==> src/rtl/ntru_axis_pkg.sv <==
// Shared constants, helper function and FSM state type for the NTRU
// stream polynomial multiplier.
package ntru_axis_pkg;

    localparam logic [1:0] TERN_ZERO = 2'b00;
    localparam logic [1:0] TERN_POS  = 2'b01;
    localparam logic [1:0] TERN_NEG  = 2'b11;

    typedef enum logic [1:0] {
        ST_LOAD,
        ST_FLUSH,
        ST_COMPUTE,
        ST_OUT
    } state_t;

    // Number of bits needed to hold 'value' (never less than 1).
    function automatic int clog2(input int value);
        int bits;
        bits = 1;
        while ((1 << bits) <= value) bits++;
        return bits;
    endfunction

endpackage

==> src/rtl/ntru_au_lane.sv <==
// One arithmetic lane: accumulator plus, minus or pass of an h coefficient,
// selected by the ternary r coefficient. The 10 code behaves as zero.
module ntru_au_lane
    import ntru_axis_pkg::*;
#(
    parameter int Q_BITS = 11
) (
    input  logic [Q_BITS-1:0] acc_i,
    input  logic [Q_BITS-1:0] h_i,
    input  logic [1:0]        r_i,
    output logic [Q_BITS-1:0] res_o
);

    always_comb begin
        res_o = acc_i;
        if (r_i == TERN_POS) begin
            res_o = acc_i + h_i;
        end else if (r_i == TERN_NEG) begin
            res_o = acc_i - h_i;
        end
    end

endmodule

==> src/rtl/ntru_axis_mult.sv <==
// AXI4-Stream NTRU convolution e = init + h*r mod (x^N - 1, 2^Q_BITS),
// computed in constant time with M parallel lanes.
//
// state      | meaning
// LOAD       | accept beats 0..N-1, store h, r and initial e
// FLUSH      | over-long frame: drop beats up to tlast
// COMPUTE    | N*ceil(N/M) accumulate cycles
// OUT        | stream e[0..N-1] out
module ntru_axis_mult
    import ntru_axis_pkg::*;
#(
    parameter int D_WIDTH = 32,
    parameter int N       = 11,
    parameter int Q_BITS  = 11,
    parameter int M       = 1
) (
    input  logic               clk,
    input  logic               reset,
    input  logic [D_WIDTH-1:0] din_tdata,
    input  logic               din_tvalid,
    input  logic               din_tlast,
    output logic               din_tready,
    output logic [D_WIDTH-1:0] dout_tdata,
    output logic               dout_tvalid,
    output logic               dout_tlast,
    input  logic               dout_tready,
    output logic               busy,
    output logic               err_len
);

    localparam int AW = clog2(N - 1);
    localparam int SW = AW + 1;
    localparam logic [AW-1:0] LAST_IDX = AW'(N - 1);
    localparam logic [SW-1:0] N_W = SW'(N);
    localparam logic [SW-1:0] M_W = SW'(M);

    if (Q_BITS + 4 > D_WIDTH - 1) begin : g_width_check
        $error("ntru_axis_mult: D_WIDTH too narrow for h/r/m/mode packing");
    end
    if (M < 1 || M > N) begin : g_lane_check
        $error("ntru_axis_mult: M must be in 1..N");
    end
    if (D_WIDTH - 2 >= Q_BITS + 4) begin : g_spare_bits
        logic unused_spare;
        assign unused_spare = ^din_tdata[D_WIDTH-2:Q_BITS+4];
    end

    state_t              state_q;
    logic [AW-1:0]       cnt_q, j_q, ib_q, oidx_q;
    logic                mode_q, prime_q;
    logic                din_tready_q, dout_tvalid_q, dout_tlast_q, busy_q, err_len_q;
    logic [Q_BITS-1:0]   dout_e_q;

    logic [Q_BITS-1:0]   h_q [N];
    logic [1:0]          r_q [N];
    logic [Q_BITS-1:0]   e_q [N];

    logic                accept;
    logic                mode_in;
    logic [1:0]          m_in;
    logic [Q_BITS-1:0]   init_in;
    logic [AW-1:0]       oidx_next;
    logic [1:0]          r_cur;

    logic [M-1:0]        lane_en;
    logic [AW-1:0]       lane_tgt [M];
    logic [Q_BITS-1:0]   lane_res [M];

    assign accept    = din_tvalid & din_tready_q;
    assign m_in      = din_tdata[Q_BITS+3:Q_BITS+2];
    assign mode_in   = (cnt_q == '0) ? din_tdata[D_WIDTH-1] : mode_q;
    assign oidx_next = oidx_q + 1'b1;
    assign r_cur     = r_q[j_q];

    always_comb begin
        init_in = '0;
        if (mode_in) begin
            if (m_in == TERN_POS) begin
                init_in = Q_BITS'(1);
            end else if (m_in == TERN_NEG) begin
                init_in = '1;
            end
        end
    end

    // Lane l handles h[ib+l] for the current r[j]; distinct i give distinct targets.
    for (genvar l = 0; l < M; l++) begin : g_lane
        logic [SW-1:0] idx_w, sum_w;
        logic [AW-1:0] h_idx;
        assign idx_w       = {1'b0, ib_q} + SW'(l);
        assign lane_en[l]  = idx_w < N_W;
        assign h_idx       = lane_en[l] ? idx_w[AW-1:0] : '0;
        assign sum_w       = idx_w + {1'b0, j_q};
        assign lane_tgt[l] = (sum_w >= N_W) ? AW'(sum_w - N_W) : sum_w[AW-1:0];

        ntru_au_lane #(.Q_BITS(Q_BITS)) u_lane (
            .acc_i (e_q[lane_tgt[l]]),
            .h_i   (h_q[h_idx]),
            .r_i   (r_cur),
            .res_o (lane_res[l])
        );
    end

    always_ff @(posedge clk) begin
        if (state_q == ST_LOAD && accept) begin
            h_q[cnt_q] <= din_tdata[Q_BITS-1:0];
            r_q[cnt_q] <= din_tdata[Q_BITS+1:Q_BITS];
            e_q[cnt_q] <= init_in;
        end
        if (state_q == ST_COMPUTE) begin
            for (int l = 0; l < M; l++) begin
                if (lane_en[l]) e_q[lane_tgt[l]] <= lane_res[l];
            end
        end
    end

    always_ff @(posedge clk or posedge reset) begin
        if (reset) begin
            state_q       <= ST_LOAD;
            cnt_q         <= '0;
            j_q           <= '0;
            ib_q          <= '0;
            oidx_q        <= '0;
            mode_q        <= 1'b0;
            prime_q       <= 1'b0;
            din_tready_q  <= 1'b0;
            dout_tvalid_q <= 1'b0;
            dout_tlast_q  <= 1'b0;
            dout_e_q      <= '0;
            busy_q        <= 1'b0;
            err_len_q     <= 1'b0;
        end else begin
            case (state_q)
                ST_LOAD: begin
                    din_tready_q <= 1'b1;
                    if (accept) begin
                        if (cnt_q == '0) begin
                            mode_q    <= din_tdata[D_WIDTH-1];
                            err_len_q <= 1'b0;
                        end
                        if (cnt_q == LAST_IDX) begin
                            cnt_q <= '0;
                            if (din_tlast) begin
                                state_q      <= ST_COMPUTE;
                                din_tready_q <= 1'b0;
                                busy_q       <= 1'b1;
                                j_q          <= '0;
                                ib_q         <= '0;
                            end else begin
                                state_q   <= ST_FLUSH;
                                err_len_q <= 1'b1;
                            end
                        end else if (din_tlast) begin
                            cnt_q     <= '0;
                            err_len_q <= 1'b1;
                        end else begin
                            cnt_q <= cnt_q + 1'b1;
                        end
                    end
                end
                ST_FLUSH: begin
                    if (accept && din_tlast) begin
                        state_q      <= ST_COMPUTE;
                        din_tready_q <= 1'b0;
                        busy_q       <= 1'b1;
                        j_q          <= '0;
                        ib_q         <= '0;
                    end
                end
                ST_COMPUTE: begin
                    if ({1'b0, ib_q} + M_W >= N_W) begin
                        ib_q <= '0;
                        if (j_q == LAST_IDX) begin
                            state_q <= ST_OUT;
                            oidx_q  <= '0;
                            prime_q <= 1'b0;
                        end else begin
                            j_q <= j_q + 1'b1;
                        end
                    end else begin
                        ib_q <= ib_q + AW'(M);
                    end
                end
                ST_OUT: begin
                    // One idle slot before the first beat fixes latency at N*ceil(N/M)+2.
                    if (!dout_tvalid_q) begin
                        if (prime_q) begin
                            dout_tvalid_q <= 1'b1;
                            dout_e_q      <= e_q[oidx_q];
                            dout_tlast_q  <= (oidx_q == LAST_IDX);
                        end else begin
                            prime_q <= 1'b1;
                        end
                    end else if (dout_tready) begin
                        if (dout_tlast_q) begin
                            dout_tvalid_q <= 1'b0;
                            dout_tlast_q  <= 1'b0;
                            busy_q        <= 1'b0;
                            din_tready_q  <= 1'b1;
                            state_q       <= ST_LOAD;
                        end else begin
                            oidx_q       <= oidx_next;
                            dout_e_q     <= e_q[oidx_next];
                            dout_tlast_q <= (oidx_next == LAST_IDX);
                        end
                    end
                end
                default: state_q <= ST_LOAD;
            endcase
        end
    end

    assign din_tready  = din_tready_q;
    assign dout_tdata  = {{(D_WIDTH - Q_BITS){1'b0}}, dout_e_q};
    assign dout_tvalid = dout_tvalid_q;
    assign dout_tlast  = dout_tlast_q;
    assign busy        = busy_q;
    assign err_len     = err_len_q;

endmodule

==> config.mk <==
export PLATFORM = asap7
export DESIGN_NAME = ntru_axis_mult
export DESIGN_NICKNAME = d
export VERILOG_FILES = /design/src/rtl/ntru_axis_pkg.sv /design/src/rtl/ntru_au_lane.sv /design/src/rtl/ntru_axis_mult.sv
export SDC_FILE = /design/constraint.sdc
export NUM_CORES = 1
export LEC_CHECK = 0
export ABC_AREA = 1
export BUFFER_PORTS_ARGS = -buffer_cell BUFx2_ASAP7_75t_R
export CELL_PAD_IN_SITES_DETAIL_PLACEMENT = 1
export CELL_PAD_IN_SITES_GLOBAL_PLACEMENT = 1
export CORE_ASPECT_RATIO = 0.75
export CORE_UTILIZATION = 25
export CORNER = BC
export CTS_BUF_LIST = BUFx8_ASAP7_75t_R BUFx16f_ASAP7_75t_R
export DETAILED_ROUTE_END_ITERATION = 12
export PLACE_DENSITY = 0.59
export SLEW_MARGIN = 20
export SYNTH_ARGS = -nofsm -noshare
export SYNTH_HDL_FRONTEND = slang
export SYNTH_SLANG_ARGS = --single-unit
==> constraint.sdc <==
# times in ps, capacitances in fF
create_clock -name clk -period 680 [get_ports clk]
set_clock_uncertainty 5 [all_clocks]
set_input_delay 34 -clock clk [delete_from_list [all_inputs] [get_ports clk]]
set_output_delay 34 -clock clk [all_outputs]
set_load 2 [all_outputs]
==> impl_results.md <==
* TritonCTS Buffers at 19
* CORE AREA at 0.00110 mm^2
* Layout area overhead at 4.42%
* Reg2reg end: e_q[1][3]
* Ys flop type: DFFHQNx1
* Synthesized cell area at 278 um^2
* Buf/Inv on CP at 2
* Vias in the first global route at a little under 20000
* Detail Placement HPWL at approximately 5300 um
* Most common cell after layout, fill and taps aside: AO21x1
* Worst R2R Setup Slack at between 30 and 40 ps
* Syn avg cell area at approximately 0.12 um^2
* Pin count of the biggest net entering global routing at 66
* Drt drc at 0
* Crit Reg-Reg Startpoint: ib_q[0]
* M3 Wirelength at 3680 um
* CP Max Fanout at 19
* Pre-CTS worst setup slack at roughly 42 ps
* Cell family with most CP delay: compound AO/OA/AOI/OAI gates
* Period utilization at a little over nine tenths
* Post-Route WL at ~8000 um
* Library cells used by synthesis at 39
* Wl on M2 at 3550 um
* Tightest Pin Transition at roughly 220 ps
* Die H at 30.9 um
* Setup TNS at 0 ps
* Hold path start: din_tdata[4]
* Most frequent cells in the layout: AO21x1 (318), INVx1 (290), NOR2x1 (285)
* Post-DRT Antenna Nets at 0
* CTS tree: done
* Slowest cell on the critical path: XOR2x2
* Worst-Skew Late Latency at around 71 ps
* Drt wl/cell at about 3.0 um
* DR WL M4 at around 440 um
* Crit path cell chain: INVx1, NAND2x1, MAJx2, MAJx2, FAx1, AOI21x1, XOR2x2, BUFx6f, NOR2x1, OAI21x1, OAI21x1, OAI21x1, NAND2x2, NAND2x2, NOR2x1, AOI21x1, FAx1, AO21x1, AOI21x1, NOR2x1, AO21x1
* Vias at about 21000
* Seq/Total Area, Yosys at 32.6%
* Slew HR at 31.5%
* Crit path kind: reg -> reg
* Required @ worst endpoint at 742 ps
* WP data arrival at a little over 700 ps
* Gr usage total at between 7 and 8%
* Tmin final at around 640 ps
* Worst Hold Endpoint: h_q[8][4]
* # placed instances at approximately 2500
* R2R cell count at 21
* Io pins at between 70 and 80
* Max Root-Sink Buffers at 3
* Nets at between 2000 and 2500
* Max-Cap Viols at 0
* Max-slew violations at 0
* Yosys Warn Count at 1
* DRT iter0 DRCs at around 270
* Worst-path clk slew at about 18 ps
* Yosys reg bits at 300
* DIE AREA at roughly 0.0012 mm^2
* Initial Util at about a quarter
* Site row count at approximately 110
* First-pass GRT wire length at 11500 um
* Root Driver: BUFx8
* Hold Vio Cnt, Final at 0
* Routability cong. at about 0.55
* Status: complete, no violations
* DIE WIDTH at 40.5 um
* # port buffers at 36
* Cell count after synthesis at around 2300
* DR vias/cell at approximately 8.0
* First-pass DRT Iterations at 4
* Post-Layout Cell Count at 2624
* Number of diodes at 0
* Hold Path Depth at 5
* Fmax at 1.55 GHz
* Final worst slack at 35.6 ps
* Hold Crit Class: in -> reg
* Share of cells above drive strength 1 at ~17%
* CP max stage delay at 66 ps
* CP Launch Type: register
* Ys async rst share at between 10% and 20%
* RSZ-0062 raised after global routing: false
* CP endpoint kind: register
* Clock sinks at 300
* H-tree Lvls at 1
* # fillers at 5725
* Final setup viols at 0
* Global route overflow at 0
==> repair_timing <==
| item | 4_1_cts | 5_1_grt |
|---|---|---|
| hold endpoints to repair | 172 | 0 |
| hold buffers | 45 | 0 |
| gates resized for setup | 0 | 0 |
| setup buffers | 0 | 0 |
==> layer usage <==
metal | GRT usage [%] | up-vias | share of wire (%)
M7 | 0 | - | 0
M5 | 0.883 | 0 | 1.7
M2 | 19.1 | 12100 | 46
M1 | - | 7718 | -
M4 | 0.812 | 106 | 5.6
M3 | 14.6 | 938 | 47
M6 | 0 | 0 | 0
==> worst reg2reg max path, stage delays in order (launching register included) <==
cell and delay [ps]:
DFFASRHQNx1 60, INVx1 26, NAND2x1 15, MAJx2 23, MAJx2 20, FAx1 62, AOI21x1 33, XOR2x2 67
BUFx6f 35, NOR2x1 21, OAI21x1 14, OAI21x1 10, OAI21x1 29, NAND2x2 21, NAND2x2 22, NOR2x1 12
AOI21x1 16, FAx1 32, AO21x1 22, AOI21x1 46, NOR2x1 30, AO21x1 19
==> state kept, by name, indices dropped and copies added, names as in the netlist <==
name / count
busy: 1
cnt_q: 4
din_tready: 1
dout_e_q: 11
dout_tlast: 1
dout_tvalid: 1
e_q: 121
err_len: 1
h_q: 121
ib_q: 4
j_q: 4
mode_q: 1
oidx_q: 4
prime_q: 1
r_q: 22
state_q: 2
==> cell type report <==
type / instances / area [um^2] / area share (%)
timing repair buffer: 109 / 9.00 / 3.10
clock buffer: 22 / 6.18 / 2.13
sequential: 300 / 90.6 / 31.3
tie: 57 / 2.49 / 0.860
multi-input combinational: 1565 / 160 / 55.3
inverter: 294 / 13.0 / 4.48
clock inverter: 11 / 0.671 / 0.231
tap: 266 / 7.76 / 2.68
==> how the worst max path moves through the flow <==
stage,start,end,depth (start not counted)
floorplan,j_q[0],e_q[0][6],25
global placement,ib_q[0],e_q[2][3],22
detailed placement,ib_q[0],e_q[1][3],21
CTS,ib_q[0],e_q[5][8],24
global route,ib_q[0],e_q[2][3],21
finish,ib_q[0],e_q[1][3],21
==> synth_stat cells, types with 3 or more instances <==
cell	n	area share [%]
AO21x1	318	10
INVx1	287	4.5
NOR2x1	285	9.0
DFFHQNx1	264	28
NAND2x1	215	6.8
AOI21x1	156	6.6
OA21x2	144	5.3
BUFx2	131	3.4
OAI21x1	122	5.1
AO22x1	75	3.5
AND2x2	44	1.4
AND3x1	41	1.3
DFFASRHQNx1	36	4.9
AO221x1	33	1.7
OA211x2	25	1.1
XOR2x2	22	1.3
BUFx3	16	0.50
BUFx6f	13	0.68
AOI211x1	12	0.76
OAI22x1	12	0.63
AO32x1	11	0.46
AOI221x1	11	0.81
INVx2	6	0.13
NAND3x1	6	0.35
OR3x1	6	0.19
XNOR2x2	6	0.35
FAx1	5	0.37
AOI22x1	4	0.21
BUFx4f	4	0.17
NAND2x2	3	0.16
OR4x1	3	0.11
==> logic make-up after synthesis <==
family | Yosys count | share of synthesized area (%)
adder cells (fa/ha/maj) | 7 | 0.462
AND/OR/NAND/NOR | 605 | 19.3
AO/OA/AOI/OAI | 923 | 36.2
flip-flops | 300 | 32.6
other | 2 | 0.0315
buffers and inverters | 460 | 9.63
XOR/XNOR | 30 | 1.74
==> through the flow <==
step                      hold slack, ps  cell area [um^2]  utilization, %
final                               6.59               290            26.3
after CTS                          0.471               290            26.3
after global routing                2.36               290            26.3
after floorplan                     32.6               280               -
after global placement              34.9               279            25.4
after detailed placement            34.7               279            25.4
Power is left out: the tool's default activity adds up to more than one toggle a clock period on the data nets, which glitch-free logic cannot reach.
